$ cat config.mk
export PLATFORM = asap7
export DESIGN_NAME = pokey_pot_scan_ctrl
export DESIGN_NICKNAME = d
export VERILOG_FILES = /design/src/rtl/pokey_pkg.sv /design/src/rtl/pokey_sync2.sv /design/src/rtl/pokey_pot_scan_ctrl.sv
export SDC_FILE = /design/constraint.sdc
export NUM_CORES = 1
export LEC_CHECK = 0
export ABC_AREA = 1
export BUFFER_PORTS_ARGS = -buffer_cell BUFx4_ASAP7_75t_R
export CORE_UTILIZATION = 50
export CORNER = TC
export CTS_CLUSTER_SIZE = 30
export DETAILED_ROUTE_END_ITERATION = 10
export PLACE_DENSITY = 0.72
export SKIP_CTS_REPAIR_TIMING = 1
export SLEW_MARGIN = 20
export SYNTH_ARGS = -nofsm -noshare
export SYNTH_HDL_FRONTEND = slang
export SYNTH_SLANG_ARGS = --single-unit
$ cat constraint.sdc
# times in ps, capacitances in fF
create_clock -name o2 -period 730 [get_ports o2]
set_input_delay 182.5 -clock o2 [delete_from_list [all_inputs] [get_ports o2]]
set_output_delay 182.5 -clock o2 [all_outputs]
set_load 0.5 [all_outputs]
$ cat src/rtl/pokey_pkg.sv
// ============================================================================
// pokey_pkg : shared encodings and constants for the POKEY pot scan datapath
// Rev 1.0
// ============================================================================
`default_nettype none

package pokey_pkg;

    typedef enum logic [1:0] {
        ST_IDLE = 2'd0,
        ST_DUMP = 2'd1,
        ST_SCAN = 2'd2
    } pot_state_t;

    localparam int POT_MAX_COUNT  = 228;
    localparam int POT_DUMP_TICKS = 2;

endpackage

`default_nettype wire

$ cat src/rtl/pokey_sync2.sv
// ============================================================================
// pokey_sync2 : parameter-width two-flop synchronizer, async active-low reset
// Rev 1.0
// ============================================================================
`default_nettype none

module pokey_sync2 #(
    parameter int WIDTH = 1
) (
    input  logic             clk,
    input  logic             rst_n,
    input  logic [WIDTH-1:0] d,
    output logic [WIDTH-1:0] q
);

    logic [WIDTH-1:0] r_meta;
    logic [WIDTH-1:0] r_sync;

    always_ff @(posedge clk or negedge rst_n) begin
        if (!rst_n) begin
            r_meta <= '0;
            r_sync <= '0;
        end else begin
            r_meta <= d;
            r_sync <= r_meta;
        end
    end

    assign q = r_sync;

endmodule

`default_nettype wire

$ cat src/rtl/pokey_pot_scan_ctrl.sv
// ============================================================================
// pokey_pot_scan_ctrl : POTGO sequencer owning dump, line counter, POTn, ALLPOT
// Rev 1.0
// ============================================================================
`default_nettype none

module pokey_pot_scan_ctrl
    import pokey_pkg::*;
#(
    parameter int NUM_POTS   = 8,
    parameter int MAX_COUNT  = POT_MAX_COUNT,
    parameter int DUMP_TICKS = POT_DUMP_TICKS
) (
    input  logic                  o2,
    input  logic                  n_reset,
    input  logic                  potgo_strb,
    input  logic                  init_L,
    input  logic                  fast_scan,
    input  logic                  clk15_en,
    input  logic [NUM_POTS-1:0]   pot_scan,
    output logic                  pot_dump,
    output logic [7:0]            bin_ctr_pot,
    output logic [8*NUM_POTS-1:0] pot_val,
    output logic [NUM_POTS-1:0]   allpot,
    output logic                  scan_busy
);

    localparam logic [7:0] C_MAX8      = 8'(MAX_COUNT);
    localparam logic [7:0] C_DUMP_LAST = 8'(DUMP_TICKS - 1);

    pot_state_t            r_state,    w_state_nxt;
    logic [7:0]            r_dump_cnt, w_dump_nxt;
    logic [7:0]            r_ctr,      w_ctr_nxt;
    logic [8*NUM_POTS-1:0] r_pot_val,  w_val_nxt;
    logic [NUM_POTS-1:0]   r_allpot,   w_allpot_nxt;
    logic [NUM_POTS-1:0]   w_pot_s;
    logic [NUM_POTS-1:0]   w_hit;
    logic [NUM_POTS-1:0]   w_left;
    logic                  w_tick;

    pokey_sync2 #(.WIDTH(NUM_POTS)) u_pot_sync (
        .clk   (o2),
        .rst_n (n_reset),
        .d     (pot_scan),
        .q     (w_pot_s)
    );

    assign w_tick = fast_scan ? 1'b1 : clk15_en;

    always_comb begin
        w_state_nxt  = r_state;
        w_dump_nxt   = r_dump_cnt;
        w_ctr_nxt    = r_ctr;
        w_val_nxt    = r_pot_val;
        w_allpot_nxt = r_allpot;
        w_hit        = '0;
        w_left       = '0;

        if (!init_L) begin
            w_state_nxt  = ST_IDLE;
            w_ctr_nxt    = '0;
            w_allpot_nxt = '0;
        end else if (potgo_strb) begin
            w_state_nxt  = ST_DUMP;
            w_dump_nxt   = '0;
            w_ctr_nxt    = '0;
            w_allpot_nxt = '1;
        end else if (w_tick) begin
            case (r_state)
                ST_DUMP: begin
                    if (r_dump_cnt == C_DUMP_LAST)
                        w_state_nxt = ST_SCAN;
                    else
                        w_dump_nxt = r_dump_cnt + 8'd1;
                end
                ST_SCAN: begin
                    w_hit  = r_allpot & w_pot_s;
                    w_left = r_allpot & ~w_hit;
                    for (int n = 0; n < NUM_POTS; n++) begin
                        if (w_hit[n])
                            w_val_nxt[8*n +: 8] = r_ctr;
                    end
                    // Terminal count: pots that never crossed threshold read MAX_COUNT
                    if (r_ctr == C_MAX8) begin
                        for (int n = 0; n < NUM_POTS; n++) begin
                            if (w_left[n])
                                w_val_nxt[8*n +: 8] = C_MAX8;
                        end
                        w_allpot_nxt = '0;
                        w_state_nxt  = ST_IDLE;
                    end else if (w_left == '0) begin
                        w_allpot_nxt = '0;
                        w_state_nxt  = ST_IDLE;
                    end else begin
                        w_allpot_nxt = w_left;
                        w_ctr_nxt    = r_ctr + 8'd1;
                    end
                end
                default: begin
                    w_state_nxt = ST_IDLE;
                end
            endcase
        end
    end

    always_ff @(posedge o2 or negedge n_reset) begin
        if (!n_reset) begin
            r_state    <= ST_IDLE;
            r_dump_cnt <= '0;
            r_ctr      <= '0;
            r_pot_val  <= '0;
            r_allpot   <= '0;
        end else begin
            r_state    <= w_state_nxt;
            r_dump_cnt <= w_dump_nxt;
            r_ctr      <= w_ctr_nxt;
            r_pot_val  <= w_val_nxt;
            r_allpot   <= w_allpot_nxt;
        end
    end

    assign pot_dump    = (r_state != ST_SCAN);
    assign scan_busy   = (r_state != ST_IDLE);
    assign bin_ctr_pot = r_ctr;
    assign pot_val     = r_pot_val;
    assign allpot      = r_allpot;

endmodule

`default_nettype wire
==> results of run 1 <==
-- layer usage --
metal | share of wire [%] | GRT usage (%) | vias up | routed length [um]
M7 | 0 | 0 | - | 0
M6 | 0 | 0 | 0 | 0
M3 | 51 | 18.9 | 292 | 859
M5 | 3.7 | 2.93 | 0 | 61
M1 | - | - | 2217 | -
M4 | 8.9 | 2.50 | 71 | 148
M2 | 36 | 19.8 | 3193 | 599
-- logic make-up after synthesis --
logic type	count (synthesis)
AOI/OAI and AO/OA	112
xor gates and xnor gates	2
buffers and inverters	148
DFF	106
other	1
and+or+nand+nor	245
-- power by group --
part | internal (mW) | switching [mW]
logic | 0.0287 | 0.0401
clock network | 0.0404 | 0.0532
registers | 0.134 | 0.00941
-- cell type report --
type,count,area (um2),share of cell area [%]
flip-flops and latches,106,40.2,38.6
multi-input cells,359,38.7,37.2
repair buffers,99,10.6,10.2
inverters,119,5.39,5.19
tie cells,106,4.64,4.46
well taps,96,2.80,2.69
clock buffers,13,1.57,1.51
clock inverters,1,0.0875,0.0841
-- registers in the layout, indices dropped and copies added, names as in the netlist --
register and cells:
allpot 8, pot_val 64, bin_ctr_pot 8, r_dump_cnt 8, u_pot_sync.q 8, r_state 2, u_pot_sync.r_meta 8
-- path summary, 6_finish.rpt --
path,from,to,depth (start not counted)
max reg2reg,r_state[0],pot_val[46],8
max in group asynchronous,n_reset,pot_val[24],3
min reg2reg,u_pot_sync.r_meta[6],u_pot_sync.q[6],1
min,u_pot_sync.r_meta[6],u_pot_sync.q[6],1
max,init_L,pot_val[46],7
min in group asynchronous,n_reset,r_dump_cnt[2],1
-- synth_stat cells, drive strengths merged --
cell type,instances
AND2,12
AND3,30
AO21,11
AO22,4
AOI21,9
AOI211,4
AOI22,7
BUF,29
DFFASRHQN,106
INV,119
NAND2,60
NAND3,31
NOR2,49
NOR3,2
OA21,4
OAI21,70
OAI22,3
OR3,58
OR4,3
TIEHI,1
XOR2,2
-- critical path, cell delays in order --
cell     delay (ps)
BUFx4            25
INVx1            22
NOR2x1           60
NAND2x2          99
NOR2x1          108
AND2x2           48
OR3x1            29
-- stage by stage --
step	area, um2	std cells
detailed placement	102	883
global route	104	899
global placement	102	883
floorplan	91.6	719
finish	104	899
CTS	103	897
==> run metrics, run 1 <==
final hold viol count 0; CTS tree built; measured slew at the worst slew-check pin 165 ps; die area 231 um2; RSZ-0062 raised after global routing no; critical path class primary input to flop; Final setup viols 0; post-synthesis cell count 614; total CTS buffers 9; mapped cell area 87.0 um2; Max Cap Violations 0; DRC Markers 0; clock skew 4.44 ps; commonest cells after routing, fill and taps aside INVx1 (110), DFFASRHQNx1 (106), TIEHIx1 (106), BUFx4 (104), OAI21x1 (70); Startpoint Class primary input; gr ovfl total 0; leakage power 83.5 nW; CP max FO 30; max-slew violation count 0; CP required 790 ps; Worst-Skew Late Latency 66 ps; Core Box Area 170 um2; Final #Nets 814; critical path data arrival time 584 ps; routed via count 5773; min Tclk post-route 524 ps; post-synth top area share 46.2%; Final Power 305 uW; starting density of the core 51.1%; vias in the first global route 5308; clk slew on worst S/H paths 28 ps; dpl ws 138 ps; FF+latch count, synth 106; Synth Warn # 1; area delta synth->final 19.6%; top cells by area, synth DFFASRHQNx1 (46%), OAI21x1 (9.4%), OR3x1 (5.8%); die height 15.2 um; routed len/inst 1.86 um; H-tree Lvls 3; Port Buffers 95; ANT cells 0; Die Wd 15.2 um; compound-gate portion of the synthesized area 15.3%; Routed Antenna Nets 0; XOR/XNOR Fraction of Synth Area 0.369%; Via density 6.42; status completed; dominant combinational cell family by area after synthesis simple AND/OR/NAND/NOR gates; I/O pin count 96; CP Capture Type flop; power per cell area 2940 mW/mm2; Worst Hold Class flop to flop; most common cell after layout, fill and taps aside INVx1; first-pass GRT wire length 2660 um; Clock Tree Buf Depth 2; setup TNS 0 ps; Max VDD drop 1180 uV; DRT iter0 DRCs 164; Final WS setup 206 ps; row count 48; Fmax 1910 MHz; Tot GR Track Use 9.04%; simple-gate share of the synthesized area 28.9%; total wire length after detailed routing 1670 um; First-pass DRT Iterations 4; # clock sinks 106; Seq/Total Area, Yosys 46.2%; GP Congestion 0.572; largest net degree at the start of global routing 107; Root Buffer BUFx4; r2r setup slk 312 ps; Netlist cell types 29; relative slew slack 48.4%; Synth area leader DFFASRHQNx1; Hold WS 42.9 ps; Adder-Cell Fraction of Synth Area 0%; Syn Area/Cell 0.142 um2; post-layout util 61.2%; Final Cycle Share 71.8%; share of cells above drive strength 1 21.8%; Post-DP HPWL 1230 um; # fillers 907
Power figures use the tool's default switching activity.
==> run 2, diff against run 1 <==
--- a/config.mk
+++ b/config.mk
@@ -11,7 +11,7 @@
 export CORNER = TC
 export CTS_CLUSTER_SIZE = 30
 export DETAILED_ROUTE_END_ITERATION = 10
-export PLACE_DENSITY = 0.72
+export PLACE_DENSITY = 0.74
 export SKIP_CTS_REPAIR_TIMING = 1
 export SLEW_MARGIN = 20
 export SYNTH_ARGS = -nofsm -noshare
==> constraint.sdc (replaced) <==
# times in ps, capacitances in fF
create_clock -name o2 -period 430 [get_ports o2]
set_input_delay 107.5 -clock o2 [delete_from_list [all_inputs] [get_ports o2]]
set_output_delay 107.5 -clock o2 [all_outputs]
set_load 0.5 [all_outputs]
==> run metrics, run 2 (same netlist as run 1, synthesis figures left out) <==
status completed; Reg area 40.2 um2 (unchanged); First-pass DRT Iterations 3 (-1); Final #Nets 821 (+0.86%); placed cell count 892 (+1.0%); Hold WS 42.9 ps (-0.0749 ps); largest net degree at the start of global routing 83 (-22%); # fillers 889 (-2.0%); most common cell after layout, fill and taps aside INVx1; die height 15.2 um (unchanged); DRC Markers 0 (unchanged); share of cells above drive strength 1 22.6% (+0.77 points); CP required 323 ps (-467 ps); Port Buffers 95 (unchanged); leakage power 84.6 nW (+1.3%); routed len/inst 1.92 um (+3.5%); CTS tree built; Post-DP HPWL 1320 um (+7.5%); max-slew violation count 0 (unchanged); H-tree Lvls 3 (unchanged); starting density of the core 51.1% (unchanged); Core Box Area 170 um2 (unchanged); total wire length after detailed routing 1740 um (+4.4%); vias in the first global route 5486 (+3.4%); ANT cells 0 (unchanged); Worst-Skew Late Latency 68 ps (+2 ps); gr ovfl total 0 (unchanged); area delta synth->final 20.0%; total CTS buffers 9 (unchanged); DRT iter0 DRCs 182 (+11%); Hold Crit Start pot_scan[2]; Max VDD drop 1620 uV (+38%); Worst Hold Class primary input to flop; critical path class flop to output port; Startpoint Class flop; crit path from bin_ctr_pot[6]; Via density 6.63 (+3.3%); Final Cycle Share 85.8%; clk slew on worst S/H paths 30 ps (+2 ps); relative slew slack 50.8% (+2.4 points); critical path data arrival time 262 ps (-322 ps); RSZ-0062 raised after global routing no; min Tclk post-route 369 ps; die area 231 um2 (unchanged); Multi-input gate area 38.7 um2 (unchanged); CP Capture Type output port; commonest cells after routing, fill and taps aside INVx1 (110), DFFASRHQNx1 (106), TIEHIx1 (106), BUFx4 (104), OAI21x1 (70); final hold viol count 0 (unchanged); clock skew 5.11 ps (+0.666 ps); Die Wd 15.2 um (unchanged); measured slew at the worst slew-check pin 157 ps (-7.63 ps); power per cell area 4990 mW/mm2 (+70%); # clock sinks 106 (unchanged); final std cells w/o fill 907 (+0.89%); dpl ws 48.3 ps (-89.3 ps); setup TNS 0 ps (unchanged); routed via count 6017 (+4.2%); max reg flops 64 (unchanged); Clock Tree Buf Depth 2 (unchanged); row count 48 (unchanged); Routed Antenna Nets 0 (unchanged); RR Startpoint bin_ctr_pot[6]; first-pass GRT wire length 2800 um (+5.1%); I/O pin count 96 (unchanged); Tot GR Track Use 9.47% (+0.43 points); GP Congestion 0.572 (-0.16%); Max Cap Violations 0 (unchanged); Final WS setup 60.9 ps (-145 ps); Final Power 521 uW (+71%); Fmax 2710 MHz; Root Buffer BUFx4; CP max FO 9 (-70%); Final setup viols 0 (unchanged)
[run 2: cell count changes in the layout (fill, tap and decap cells not counted)]
| cell | change |
|---|---|
| BUFx3 | +5 |
| BUFx6f | +3 |
| INVx3 | +2 |
| BUFx16f | -1 |
| BUFx2 | -1 |
| BUFx24 | -1 |
| BUFx8 | +1 |
| INVx4 | -1 |
| INVx6 | +1 |
[run 2: critical path: stages, from the launching register on]
cell and delay, ps:
DFFASRHQNx1 102, INVx1 52, BUFx4 39
[run 2: layout make-up]
cell class | instances | area share, %
clock buffers | 12 | 1.41
multi-input cells | 359 | 37.1
clock inverters | 3 | 0.251
tie cells | 106 | 4.44
flip-flops and latches | 106 | 38.5
repair buffers | 106 | 10.5
well taps | 96 | 2.68
inverters | 119 | 5.17
[run 2: path summary, 6_finish.rpt]
path,slack (ps),end,cells after the start
setup / recovery,61,bin_ctr_pot[6],2
hold / removal,43,u_pot_sync.r_meta[2],1
setup reg to reg,92,pot_val[3],7
hold reg to reg,46,u_pot_sync.q[3],1
max in group asynchronous,248,r_dump_cnt[4],2
min in group asynchronous,50,pot_val[57],1
[run 2: stage by stage]
| step | util (%) | area, um2 |
|---|---|---|
| after floorplan | - | 91.6 |
| after global placement | 60.4 | 103 |
| after detailed placement | 60.4 | 103 |
| after CTS | 61.4 | 104 |
| after global routing | 61.4 | 104 |
| final | 61.4 | 104 |
[run 2: routing by layer]
metal | vias to the layer above | GRT usage, % | wire length, um
M1 | 2232 | - | -
M2 | 3333 | 21.4 | 599
M3 | 384 | 19.5 | 896
M4 | 68 | 2.76 | 190
M5 | 0 | 2.57 | 54
M6 | 0 | 0 | 0
M7 | - | 0 | 0
[run 2: where the power goes]
part	switching [mW]	leakage [nW]	internal, mW	total (mW)
Clock	0.0949	2.17	0.0668	0.162
Sequential	0.0158	17.8	0.227	0.242
Combinational	0.0686	64.6	0.0482	0.117
Total	0.179	84.6	0.342	0.521
==> run 3, diff against run 2 <==
--- a/config.mk
+++ b/config.mk
@@ -7,6 +7,7 @@
 export LEC_CHECK = 0
 export ABC_AREA = 1
 export BUFFER_PORTS_ARGS = -buffer_cell BUFx4_ASAP7_75t_R
+export CORE_ASPECT_RATIO = 0.5
 export CORE_UTILIZATION = 50
 export CORNER = TC
 export CTS_CLUSTER_SIZE = 30
==> run metrics, run 3 (same netlist as run 1, synthesis figures left out) <==
row count 34 (-29%); die area 234 um2 (+1.4%); GP Congestion 0.540 (-5.6%); max-slew violation count 0 (unchanged); H-tree Lvls 3 (unchanged); clk slew on worst S/H paths 32 ps (+2 ps); Tot GR Track Use 9.06% (-0.41 points); starting density of the core 51.0% (-0.14 points); share of cells above drive strength 1 22.6% (unchanged); Worst-Skew Late Latency 67 ps (about the same); M2 Wirelength 673 um (+12%); worst-path cell chain INVx1 -> BUFx4; Final Cycle Share 87.5% (+1.7 points); Die Wd 20.7 um (+36%); Core Box Area 171 um2 (+0.27%); status completed; Routed Antenna Nets 0 (unchanged); First-pass DRT Iterations 4 (+1); Final #Nets 821 (unchanged); Max Cap Violations 0 (unchanged); total wire length after detailed routing 1700 um (-2.5%); max reg flops 64 (unchanged); M4 WL 160 um (-16%); I/O pin count 96 (unchanged); Post-DP HPWL 1270 um (-3.7%); routed len/inst 1.93 um (+0.58%); most common cell after layout, fill and taps aside INVx1; power per cell area 5010 mW/mm2 (+0.49%); final hold viol count 0 (unchanged); Final Power 519 uW (-0.42%); RSZ-0062 raised after global routing no; DRC Markers 0 (unchanged); die height 11.3 um (-25%); Via density 6.74 (+1.6%); Worst Hold Class flop to flop; critical path's slowest cell DFFASRHQNx1; worst stage delay on the critical path 105 ps (+3 ps); CTS tree built; CP required 323 ps (about the same); vias in the first global route 5384 (-1.9%); Fmax 2660 MHz (-1.9%); largest net degree at the start of global routing 55 (-34%); CP Capture Type output port; first-pass GRT wire length 2700 um (-3.4%); Final WS setup 53.7 ps (-7.12 ps); Clock Tree Buf Depth 2 (unchanged); setup TNS 0 ps (unchanged); total CTS buffers 9 (unchanged); Port Buffers 95 (unchanged); leakage power 84.4 nW (-0.23%); critical path data arrival time 269 ps (+7 ps); Root Buffer BUFx4; # clock sinks 106 (unchanged); min Tclk post-route 376 ps (+7.12 ps); critical path class flop to output port; relative slew slack 51.8% (+1.0 points); clock skew 5.47 ps (+0.368 ps); area delta synth->final 18.9%; gr ovfl total 0 (unchanged); r2r setup slk 86 ps (-5 ps); routed via count 5923 (-1.6%); dpl ws 59.6 ps (+11.3 ps); DRT iter0 DRCs 157 (-14%); measured slew at the worst slew-check pin 154 ps (-3.29 ps); Final setup viols 0 (unchanged); commonest cells after routing, fill and taps aside INVx1 (110), DFFASRHQNx1 (106), TIEHIx1 (106), BUFx4 (104), OAI21x1 (70); CP max FO 9 (unchanged); Startpoint Class flop; ANT cells 0 (unchanged); routed wl M3 812 um (-9.4%); Max VDD drop 1920 uV (+18%)
==> run 3: cell types whose count changed in the layout (fill, tap and decap cells not counted) <==
cell    change
BUFx8       -2
BUFx6f      +1
INVx3       -1
INVx4       +1
INVx5       +1
INVx6       -1
BUFx2       +1
==> run 3: path summary, 6_finish.rpt <==
check / start / end / cells past startpoint
setup / recovery: bin_ctr_pot[6] / bin_ctr_pot[6] / 2
setup reg to reg: bin_ctr_pot[6] / pot_val[35] / 7
hold reg to reg: u_pot_sync.r_meta[0] / u_pot_sync.q[0] / 1
hold / removal: u_pot_sync.r_meta[0] / u_pot_sync.q[0] / 1
min in group asynchronous: n_reset / pot_val[1] / 1
max in group asynchronous: n_reset / bin_ctr_pot[5] / 2
==> run 3: per-stage QoR <==
step	cell area (um2)	hold WS [ps]	instances	utilization [%]
finish	103	42.1	879	60.7
global route	103	38.7	879	60.7
CTS	103	42.5	879	60.7
detailed placement	102	47.2	864	59.7
global placement	102	46.6	864	59.7
floorplan	91.6	46.6	719	-
==> run 3: layout make-up <==
cell class                      count  area, um2
Inverter                          119       5.39
Sequential cell                   106       40.2
Clock buffer                       12       1.40
Tap cell                           68       1.98
Clock inverter                      3      0.262
Tie cell                          106       4.64
Fill cell                         948       67.1
Timing Repair Buffer              106       10.9
Multi-Input combinational cell    359       38.7
==> run 3: metal layers <==
metal	part of all wire (%)	global-route usage [%]	vias to the layer above
M2	40	22.4	3285
M1	-	-	2232
M4	9.4	2.28	70
M5	3.0	1.80	0
M7	0	0	-
M3	48	17.8	336
M6	0	0	0
==> run 3: worst max-delay path: cells and delay by family, from the launching register on <==
family,cells,cell delay [ps]
DFF,1,105
buffers and inverters,2,95
==> run 3: power by group <==
group	internal (mW)	leakage (nW)	total [mW]	switching (mW)
clock	0.0633	2.06	0.160	0.0963
sequential	0.227	17.8	0.243	0.0161
combinational	0.0480	64.5	0.116	0.0683
